`src/rtl/hdr_pkg.sv`:
```
// Shared definitions for the HDR command sequencer: FSM states, the legal
// HDR-DDR mode code and the descriptor byte layout.
package hdr_pkg;

  typedef enum logic [2:0] {
    ST_IDLE      = 3'd0,
    ST_FETCH     = 3'd1,
    ST_LOAD      = 3'd2,
    ST_RUN       = 3'd3,
    ST_WAIT_EXIT = 3'd4,
    ST_DONE      = 3'd5,
    ST_ERROR     = 3'd6
  } seq_state_t;

  localparam logic [2:0] MODE_HDR_DDR = 3'd6;

  localparam int DESC_CP_BIT   = 0;
  localparam int DESC_TOC_BIT  = 1;
  localparam int DESC_MODE_LSB = 2;
  localparam int DESC_MODE_MSB = 4;

  typedef struct packed {
    logic       cp;
    logic       toc;
    logic [2:0] mode;
  } desc_t;

  // Bits [7:5] of the descriptor byte are reserved and never looked at.
  function automatic desc_t decode_desc(input logic [DESC_MODE_MSB:0] raw);
    desc_t d;
    d.cp   = raw[DESC_CP_BIT];
    d.toc  = raw[DESC_TOC_BIT];
    d.mode = raw[DESC_MODE_MSB:DESC_MODE_LSB];
    return d;
  endfunction

endpackage

```
`src/rtl/hdr_cmd_sequencer_if.sv`:
```
// Handshake bundle between the sequencer, its register file, hdr_engine and
// the per-command completion sources.
interface hdr_cmd_sequencer_if #(
  parameter int ADDR_W = 12
);
  logic              i_start;
  logic              i_abort;
  logic [3:0]        i_cmd_count;
  logic [7:0]        i_regf_rd_data;
  logic              o_regf_rd_en;
  logic [ADDR_W-1:0] o_regf_addr;
  logic              o_hdrengine_en;
  logic              o_cp;
  logic              o_toc;
  logic [2:0]        o_mode;
  logic              i_ccc_done;
  logic              i_ddr_mode_done;
  logic              i_hdrengine_done;
  logic              o_done;
  logic              o_error;

  // master: the sequencer itself; slave: everything around it.
  modport master (
    input  i_start, i_abort, i_cmd_count, i_regf_rd_data,
    input  i_ccc_done, i_ddr_mode_done, i_hdrengine_done,
    output o_regf_rd_en, o_regf_addr, o_hdrengine_en,
    output o_cp, o_toc, o_mode, o_done, o_error
  );

  modport slave (
    output i_start, i_abort, i_cmd_count, i_regf_rd_data,
    output i_ccc_done, i_ddr_mode_done, i_hdrengine_done,
    input  o_regf_rd_en, o_regf_addr, o_hdrengine_en,
    input  o_cp, o_toc, o_mode, o_done, o_error
  );
endinterface

```
`src/rtl/hdr_seq_watchdog.sv`:
```
// Wait-for-done watchdog: counts enabled cycles since the last clear and flags
// the TIMEOUT_CYC-th one.
module hdr_seq_watchdog #(
  parameter int TIMEOUT_CYC = 1023
) (
  input  logic i_sys_clk,
  input  logic i_sys_rst_n,
  input  logic clear,
  input  logic enable,
  output logic expired
);
  localparam int CNT_W = $clog2(TIMEOUT_CYC + 1);
  localparam logic [CNT_W-1:0] LAST_CNT = CNT_W'(TIMEOUT_CYC - 1);

  logic [CNT_W-1:0] count_reg;

  // Saturates at the expiry value so a stalled sequencer cannot wrap around.
  always_ff @(posedge i_sys_clk or negedge i_sys_rst_n) begin
    if (!i_sys_rst_n) begin
      count_reg <= '0;
    end else if (clear) begin
      count_reg <= '0;
    end else if (enable && (count_reg != LAST_CNT)) begin
      count_reg <= count_reg + 1'b1;
    end
  end

  assign expired = enable && (count_reg == LAST_CNT);

endmodule

```
`src/rtl/hdr_cmd_sequencer.sv`:
```
// Walks a ring of HDR descriptors in the register file and feeds them one at a
// time into hdr_engine, closing the burst on the engine's exit handshake.
module hdr_cmd_sequencer
  import hdr_pkg::*;
#(
  parameter int                ADDR_W      = 12,
  parameter logic [ADDR_W-1:0] BASE_ADDR   = 12'd200,
  parameter int                QUEUE_DEPTH = 8,
  parameter int                TIMEOUT_CYC = 1023
) (
  input  logic                i_sys_clk,
  input  logic                i_sys_rst_n,
  hdr_cmd_sequencer_if.master bus
);
  localparam int PTR_W = $clog2(QUEUE_DEPTH);

  seq_state_t        state_reg;
  logic [PTR_W-1:0]  ptr_reg;
  logic [3:0]        remaining_reg;
  logic              rd_en_reg;
  logic [ADDR_W-1:0] addr_reg;
  logic              en_reg;
  logic              cp_reg;
  logic              toc_reg;
  logic [2:0]        mode_reg;
  logic              done_reg;
  logic              error_reg;

  logic              any_done;
  logic              wd_clear;
  logic              wd_enable;
  logic              wd_expired;
  logic [PTR_W-1:0]  ptr_next;
  desc_t             desc_in;

  function automatic logic [ADDR_W-1:0] slot_addr(input logic [PTR_W-1:0] p);
    return BASE_ADDR + ADDR_W'(p);
  endfunction

  // Both completion sources together are still a single completion.
  assign any_done  = bus.i_ccc_done | bus.i_ddr_mode_done;
  assign ptr_next  = ptr_reg + 1'b1;
  assign desc_in   = decode_desc(bus.i_regf_rd_data[DESC_MODE_MSB:0]);
  assign wd_enable = (state_reg == ST_RUN) || (state_reg == ST_WAIT_EXIT);
  assign wd_clear  = (state_reg == ST_LOAD) || ((state_reg == ST_RUN) && any_done);

  hdr_seq_watchdog #(
    .TIMEOUT_CYC (TIMEOUT_CYC)
  ) u_watchdog (
    .i_sys_clk   (i_sys_clk),
    .i_sys_rst_n (i_sys_rst_n),
    .clear       (wd_clear),
    .enable      (wd_enable),
    .expired     (wd_expired)
  );

  always_ff @(posedge i_sys_clk or negedge i_sys_rst_n) begin
    if (!i_sys_rst_n) begin
      state_reg     <= ST_IDLE;
      ptr_reg       <= '0;
      remaining_reg <= '0;
      rd_en_reg     <= 1'b0;
      addr_reg      <= BASE_ADDR;
      en_reg        <= 1'b0;
      cp_reg        <= 1'b0;
      toc_reg       <= 1'b0;
      mode_reg      <= '0;
      done_reg      <= 1'b0;
      error_reg     <= 1'b0;
    end else if (bus.i_abort) begin
      state_reg <= ST_IDLE;
      rd_en_reg <= 1'b0;
      en_reg    <= 1'b0;
      done_reg  <= 1'b0;
    end else begin
      rd_en_reg <= 1'b0;
      done_reg  <= 1'b0;
      case (state_reg)
        ST_IDLE: begin
          if (bus.i_start) begin
            error_reg     <= 1'b0;
            remaining_reg <= bus.i_cmd_count;
            if (bus.i_cmd_count == 4'd0) begin
              done_reg  <= 1'b1;
              state_reg <= ST_DONE;
            end else begin
              rd_en_reg <= 1'b1;
              addr_reg  <= slot_addr(ptr_reg);
              state_reg <= ST_FETCH;
            end
          end
        end
        ST_FETCH: begin
          state_reg <= ST_LOAD;
        end
        ST_LOAD: begin
          // The last descriptor of a burst always requests the exit.
          cp_reg   <= desc_in.cp;
          toc_reg  <= desc_in.toc | (remaining_reg == 4'd1);
          mode_reg <= desc_in.mode;
          if (desc_in.mode != MODE_HDR_DDR) begin
            en_reg    <= 1'b0;
            error_reg <= 1'b1;
            state_reg <= ST_ERROR;
          end else begin
            en_reg    <= 1'b1;
            state_reg <= ST_RUN;
          end
        end
        ST_RUN: begin
          if (any_done) begin
            remaining_reg <= remaining_reg - 4'd1;
            ptr_reg       <= ptr_next;
            if (toc_reg) begin
              state_reg <= ST_WAIT_EXIT;
            end else begin
              rd_en_reg <= 1'b1;
              addr_reg  <= slot_addr(ptr_next);
              state_reg <= ST_FETCH;
            end
          end else if (wd_expired) begin
            en_reg    <= 1'b0;
            error_reg <= 1'b1;
            state_reg <= ST_ERROR;
          end
        end
        ST_WAIT_EXIT: begin
          if (bus.i_hdrengine_done) begin
            en_reg    <= 1'b0;
            done_reg  <= 1'b1;
            state_reg <= ST_DONE;
          end else if (wd_expired) begin
            en_reg    <= 1'b0;
            error_reg <= 1'b1;
            state_reg <= ST_ERROR;
          end
        end
        ST_DONE: begin
          cp_reg    <= 1'b0;
          toc_reg   <= 1'b0;
          mode_reg  <= '0;
          state_reg <= ST_IDLE;
        end
        ST_ERROR: begin
          state_reg <= ST_IDLE;
        end
        default: begin
          state_reg <= ST_IDLE;
        end
      endcase
    end
  end

  assign bus.o_regf_rd_en   = rd_en_reg;
  assign bus.o_regf_addr    = addr_reg;
  assign bus.o_hdrengine_en = en_reg;
  assign bus.o_cp           = cp_reg;
  assign bus.o_toc          = toc_reg;
  assign bus.o_mode         = mode_reg;
  assign bus.o_done         = done_reg;
  assign bus.o_error        = error_reg;

endmodule

```
`src/flat_wrapper.sv`:
```
// flat-port wrapper written by rule: the top's interface ports become plain ports
module hdr_cmd_sequencer_flat import hdr_pkg::*;
#(
  parameter int                ADDR_W      = 12,
  parameter logic [ADDR_W-1:0] BASE_ADDR   = 12'd200,
  parameter int                QUEUE_DEPTH = 8,
  parameter int                TIMEOUT_CYC = 1023
)
  (i_sys_clk, i_sys_rst_n, bus_i_start, bus_i_abort, bus_i_cmd_count, bus_i_regf_rd_data, bus_i_ccc_done, bus_i_ddr_mode_done, bus_i_hdrengine_done, bus_o_regf_rd_en, bus_o_regf_addr, bus_o_hdrengine_en, bus_o_cp, bus_o_toc, bus_o_mode, bus_o_done, bus_o_error);
  hdr_cmd_sequencer_if #(.ADDR_W(ADDR_W)) bus_i ();
  input  logic i_sys_clk;
  input  logic i_sys_rst_n;
  input wire logic [$bits(bus_i.i_start)-1:0] bus_i_start;
  input wire logic [$bits(bus_i.i_abort)-1:0] bus_i_abort;
  input wire logic [$bits(bus_i.i_cmd_count)-1:0] bus_i_cmd_count;
  input wire logic [$bits(bus_i.i_regf_rd_data)-1:0] bus_i_regf_rd_data;
  input wire logic [$bits(bus_i.i_ccc_done)-1:0] bus_i_ccc_done;
  input wire logic [$bits(bus_i.i_ddr_mode_done)-1:0] bus_i_ddr_mode_done;
  input wire logic [$bits(bus_i.i_hdrengine_done)-1:0] bus_i_hdrengine_done;
  output wire logic [$bits(bus_i.o_regf_rd_en)-1:0] bus_o_regf_rd_en;
  output wire logic [$bits(bus_i.o_regf_addr)-1:0] bus_o_regf_addr;
  output wire logic [$bits(bus_i.o_hdrengine_en)-1:0] bus_o_hdrengine_en;
  output wire logic [$bits(bus_i.o_cp)-1:0] bus_o_cp;
  output wire logic [$bits(bus_i.o_toc)-1:0] bus_o_toc;
  output wire logic [$bits(bus_i.o_mode)-1:0] bus_o_mode;
  output wire logic [$bits(bus_i.o_done)-1:0] bus_o_done;
  output wire logic [$bits(bus_i.o_error)-1:0] bus_o_error;
  assign bus_i.i_start = bus_i_start;
  assign bus_i.i_abort = bus_i_abort;
  assign bus_i.i_cmd_count = bus_i_cmd_count;
  assign bus_i.i_regf_rd_data = bus_i_regf_rd_data;
  assign bus_i.i_ccc_done = bus_i_ccc_done;
  assign bus_i.i_ddr_mode_done = bus_i_ddr_mode_done;
  assign bus_i.i_hdrengine_done = bus_i_hdrengine_done;
  assign bus_o_regf_rd_en = bus_i.o_regf_rd_en;
  assign bus_o_regf_addr = bus_i.o_regf_addr;
  assign bus_o_hdrengine_en = bus_i.o_hdrengine_en;
  assign bus_o_cp = bus_i.o_cp;
  assign bus_o_toc = bus_i.o_toc;
  assign bus_o_mode = bus_i.o_mode;
  assign bus_o_done = bus_i.o_done;
  assign bus_o_error = bus_i.o_error;
  hdr_cmd_sequencer #(.ADDR_W(ADDR_W), .BASE_ADDR(BASE_ADDR), .QUEUE_DEPTH(QUEUE_DEPTH), .TIMEOUT_CYC(TIMEOUT_CYC)) u_core (.i_sys_clk(i_sys_clk), .i_sys_rst_n(i_sys_rst_n), .bus(bus_i));
endmodule
```
`config.mk`:
```
export PLATFORM = asap7
export DESIGN_NAME = hdr_cmd_sequencer_flat
export DESIGN_NICKNAME = d
export VERILOG_FILES = /design/src/rtl/hdr_pkg.sv /design/src/rtl/hdr_cmd_sequencer_if.sv /design/src/rtl/hdr_seq_watchdog.sv /design/src/rtl/hdr_cmd_sequencer.sv /design/src/flat_wrapper.sv
export SDC_FILE = /design/constraint.sdc
export NUM_CORES = 1
export LEC_CHECK = 0
export BUFFER_PORTS_ARGS = -buffer_cell BUFx2_ASAP7_75t_R
export CAP_MARGIN = 40
export CELL_PAD_IN_SITES_DETAIL_PLACEMENT = 0
export CELL_PAD_IN_SITES_GLOBAL_PLACEMENT = 1
export CORE_MARGIN = 2
export CORE_UTILIZATION = 32
export CORNER = BC
export DETAILED_ROUTE_END_ITERATION = 8
export PLACE_DENSITY_LB_ADDON = 0.1
export SLEW_MARGIN = 30
export SYNTH_ARGS = -nofsm -noshare
export SYNTH_HDL_FRONTEND = slang
export SYNTH_HIERARCHICAL = 1
export SYNTH_MINIMUM_KEEP_SIZE = 0
export SYNTH_SLANG_ARGS = --single-unit
export TNS_END_PERCENT = 30
```
`constraint.sdc`:
```
# times in ps, capacitances in fF
create_clock -name i_sys_clk -period 290 [get_ports i_sys_clk]
set_input_delay 58 -clock i_sys_clk [delete_from_list [all_inputs] [get_ports i_sys_clk]]
set_output_delay 58 -clock i_sys_clk [all_outputs]
set_load 0.5 [all_outputs]
```
# After elaboration in Yosys (flattened, before gate mapping)
# Index checks and enable logic that the tools add are counted.
[classes]
addsub = 5
n_eq_ne = 18
mux = 45
bitwise_logic = 3
reduce_logical = 18
[op_table]
columns = ["operator", "count"]
rows = [
  ["$mux 12", 4],
  ["$mux 3", 8],
  ["$pmux 12 s2", 1],
  ["$mux 10", 2],
  ["$mux 1", 19],
  ["$add 8x3->9 const A", 2],
  ["$pmux 3 s5", 1],
  ["$ne 2x2->1 const B", 6],
  ["$reduce_and 6->1", 2],
  ["$add 10x1->10 const B", 1],
  ["$eq 10x10->1 const B", 1],
  ["$ne 10x10->1 const B", 1],
  ["$ne 3x3->1 const B", 3],
  ["$mux 4", 2],
  ["$pmux 1 s2", 4],
  ["$pmux 4 s2", 1],
  ["$reduce_bool 4->1", 2],
  ["$eq 3x2->1 const B", 2],
  ["$eq 3x3->1 const B", 2],
  ["$pmux 3 s2", 1],
  ["$reduce_bool 2->1", 3],
  ["$eq 4x1->1 const B", 1],
  ["$logic_not 4->1", 1],
  ["$pmux 1 s4", 1],
  ["other kinds (13)", 18],
]
[word_totals]
regBits = 41
inputBits = 19

# Logic depth before layout (Yosys ltp)
[logic_depth]
ltp_word = 7
mapped_depth = 10

# Modules after synthesis
# Netlist, hierarchy kept.
[modules_own_cells]
columns = ["module", "n_inst", "cells_each", "area_per_inst_um2", "seq_area_each_um2"]
rows = [
  ["hdr_cmd_sequencer", 1, 155, 20.660, 8.340],
  ["hdr_seq_watchdog", 1, 49, 7.611, 3.791],
]

# Least setup slack after synthesis
# Ideal clock, no wire load.
[synth_path]
path_kind = "reg2reg"
startpoint = "register u_core.state_reg[0]"
endpoint = "register u_core.state_reg[2]"
setup_ps = 5.2
t_arrival_ps = 252.2
required_ps = 284.8
slack_ps = 32.7
path_stages_with_launch = 11
cell_sequence = "DFFASRHQNx1 -> BUFx6f -> INVx1 -> AND3x1 -> OR2x2 -> INVx1 -> NOR3x1 -> OR3x1 -> OA211x2 -> OR4x1 -> AND2x2"
[synth_between]
elab_chain_len = 7
[synth_lines]
columns = ["item", "line", "text"]
rows = [
  ["start, declared", "hdr_cmd_sequencer.sv:17", "seq_state_t state_reg;"],
  ["start signal, assigned", "hdr_cmd_sequencer.sv:59", "state_reg <= ST_IDLE;"],
  ["start signal, assigned", "hdr_cmd_sequencer.sv:71", "state_reg <= ST_IDLE;"],
  ["start signal, assigned", "hdr_cmd_sequencer.sv:85", "state_reg <= ST_DONE;"],
  ["$eq 3x2->1 / $eq 3x3->1 (equally long branches)", "hdr_cmd_sequencer.sv:44", "assign wd_enable = (state_reg == ST_RUN) || (state_reg == ST_WAIT_EXIT);"],
  ["$logic_or 1x1->1 *", "hdr_cmd_sequencer.sv:44", ""],
  ["named net u_core.wd_enable", "hdr_cmd_sequencer.sv:31", "logic wd_enable;"],
  ["$logic_and 1x1->1 *", "hdr_seq_watchdog.sv:28", "assign expired = enable && (count_reg == LAST_CNT);"],
  ["named net u_core.wd_expired", "hdr_cmd_sequencer.sv:32", "logic wd_expired;"],
  ["$mux 3 *", "--", ""],
  ["$mux 3 (on tied branches)", "--", ""],
  ["$pmux 3 s5 *", "hdr_cmd_sequencer.sv:78", "case (state_reg)"],
  ["$mux 3 *", "hdr_cmd_sequencer.sv:70", "end else if (bus.i_abort) begin"],
]
# Mark *: on every way through the listed nets, which the timed path passes. The rest lies on a longest branch.
# A chain may end at the register's enable or synchronous reset.

# Final worst setup path
# Ends and elaborated chain as after synthesis.

==> impl_metrics.csv <==
group,metric,value,unit
layout,final_common_cell,"TIEHIx1",
global_route,grt_overflow,0,
floorplanning,die_height,13.4,microns
placed_design,place_area,32.9,sq um
logic_synthesis,synth.yosys.seq_area_share,0.429,
floorplanning,initial_core_util,0.330,
timing,min_period,251,ps
route,drc,0,
route,wl_per_cell,1.78,microns
setup_path,crit_path_start_kind,"flop",
placed_design,placed_cells,327,
logic_synthesis,synth.cell_area,28.3,sq um
logic_synthesis,yosys.area_share.simple,0.239,
global_route,grt_pass1_vias,1867,
route,vias,2038,
timing,whs,34.0,ps
floorplanning,ioPinCount,40,
route,drt-pass1-iter-count,3,
timing,fin_skew,3.03,ps
timing,hold_viol,0,
timing,rsz0062_at_grt,"no",
floorplanning,rows,34,
layout,drive_above_1_share,0.323,
cts,clk_pin_slew,22,ps
timing,fmax,3990,MHz
logic_synthesis,yosysUniqueCellTypes,31,
timing,finalSetupViolations,0,
logic_synthesis,synth_seq_cells,32,
pwr,powerDensity,19300,nW/um^2
setup_path,path_max_fanout,8,
cts,cts_tree,"done",
global_route,grt_max_degree,33,
pwr,p_leak,16.0,nW
timing,finalCritPeriodShare,0.865,
route,drt_iter0_drc,56,
setup_path,cp_data_required_time,327,ps
cts,clockBufferDepth,2,
route,antenna_left,0,
cts,post_cts_resized,0,
floorplanning,die_w,13.4,microns
cts,post-cts-setup-buffers,0,
timing,slew-limit-headroom,0.659,
timing,max_slew.worst_pin.slew,109,ps
logic_synthesis,synthAdderAreaFrac,0,
cts,clk_latency,37,ps
global_route,grt_pass1_wl,942,microns
run_status,outcome,"finished clean",
logic_synthesis,synth_comb_area_leader,"simple AND/OR/NAND/NOR gates",
cts,h-tree-depth,2,
setup_path,crit_arrival,287,ps
logic_synthesis,syn_avg_cell_area,0.139,sq um
global_route,track_usage,0.0407,
logic_synthesis,synthXorXnorAreaFrac,0.0454,
placed_design,port_buffers,27,
timing,slew_viol_final,0,
layout,fin_area,33.6,sq um
logic_synthesis,syn_inst,204,
cts,cts_sinks,32,
layout,n_antenna_cell,0,
floorplanning,core,85.8,sq um
pwr,ir_drop,0.00388,V
timing,tns,0,ps
layout,fin_cells,334,
route,routed_via_density,6.10,
logic_synthesis,ys_warn_count,34,
cts,clockRootBuffer,"BUFx2",
layout,layout_common_cells,"TIEHIx1 (35), BUFx2 (33), DFFASRHQNx1 (32)",
placed_design,hpwl,456,microns
flow_run,drv_cap,0,
cts,holdBufCountCts,0,
logic_synthesis,synth_compound_area_frac,0.192,
setup_path,crit_path_end_kind,"flop",
setup_path,path_class,"reg2reg",
hold_path,min_path_type,"in2reg",
floorplanning,die-area,180,sq um
layout,largest_reg_flops,10,
route,wl,593,microns
placed_design,gpl.final_weighted_congestion,0.523,
layout,syn2layout_area_growth,18.9,%
cts,cts_buffers,5,
layout,nets,285,
[logic make-up after synthesis]
family / Yosys count
AND/OR/NAND/NOR: 72
AO/OA/AOI/OAI: 48
buffers and inverters: 41
flip-flops: 32
XOR/XNOR: 8
other: 3
[layer usage]
metal  wire length [microns]  GRT usage  vias up
M1                         -          -      782
M2                       240     0.0852     1140
M3                       292     0.0828       84
M4                        32     0.0159       32
M5                        27     0.0140        0
M6                         0          0        0
M7                         0          0        -
[worst max-delay path, stage by stage, from the launching register on]
cell and delay (ps):
DFFASRHQNx1 61, AND3x1 33, OR2x2 26, INVx1 23, NOR3x1 18, OR3x1 22, OA211x2 25, OR4x1 25
AND2x2 15
[Yosys cell counts]
| library cell | count | area share |
|---|---|---|
| AO22x1 | 3 | 0.014 |
| AO21x2 | 3 | 0.011 |
| NOR3x1 | 1 | 0.0057 |
| INVx1 | 25 | 0.039 |
| OA31x2 | 1 | 0.0077 |
| TIEHIx1 | 2 | 0.0031 |
| AND3x4 | 1 | 0.0072 |
| OA21x2 | 7 | 0.025 |
| BUFx2 | 11 | 0.028 |
| OA22x2 | 1 | 0.0052 |
| AOI21x1 | 2 | 0.0083 |
| XOR2x2 | 7 | 0.040 |
| AO32x1 | 9 | 0.037 |
| DFFASRHQNx1 | 32 | 0.43 |
| OR3x1 | 13 | 0.040 |
| AND2x2 | 12 | 0.037 |
| OA211x2 | 6 | 0.025 |
| NAND2x1 | 5 | 0.015 |
| OAI21x1 | 9 | 0.037 |
| AND4x1 | 3 | 0.011 |
| XNOR2x2 | 1 | 0.0057 |
| OR5x1 | 2 | 0.0083 |
| TIELOx1 | 1 | 0.0015 |
| NOR2x1 | 7 | 0.022 |
| BUFx6f | 4 | 0.021 |
| AND2x4 | 1 | 0.0052 |
| AO21x1 | 7 | 0.022 |
| OR2x2 | 6 | 0.019 |
| OR4x1 | 8 | 0.029 |
| AND3x1 | 13 | 0.040 |
| INVx2 | 1 | 0.0021 |
[power breakdown]
group | total (W) | switching (W) | internal, W
clock | 0.000108 | 0.0000570 | 0.0000508
sequential | 0.000262 | 0.0000532 | 0.000209
combinational | 0.000278 | 0.000123 | 0.000155
total | 0.000648 | 0.000234 | 0.000415
[area by class of cell]
class	instances	area, sq um
timing repair buffer	32	2.41
inverter	26	1.15
fill	473	52.2
clock buffer	7	0.671
sequential	32	12.1
multi-input combinational	128	13.5
tap	68	1.98
tie	41	1.79
[per-stage QoR]
stage,setup slack [ps],utilization,total power (W)
after CTS,38.6,0.392,0.000654
after global routing,29.3,0.392,0.000677
final,39.2,0.392,0.000648
after floorplan,32.7,-,0.000498
after detailed placement,40.8,0.384,0.000548
after global placement,39.6,0.384,0.000549
[worst paths after layout]
| path | startpoint | endpoint | slack [ps] | depth (start not counted) |
|---|---|---|---|---|
| worst max-delay path | u_core/state_reg[0] | u_core/state_reg[2] | 39 | 8 |
| worst min-delay path | bus_i_regf_rd_data[0] | u_core/bus.o_cp | 34 | 2 |
| worst max register to register | u_core/state_reg[0] | u_core/state_reg[2] | 39 | 8 |
| worst min register to register | u_core/bus.o_mode[0] | u_core/bus.o_mode[0] | 47 | 2 |
| max in group asynchronous | i_sys_rst_n | u_core/u_watchdog/count_reg[2] | 231 | 1 |
| min in group asynchronous | i_sys_rst_n | u_core/bus.o_error | 36 | 1 |
No activity file was read; power rests on OpenSTA's default activity.
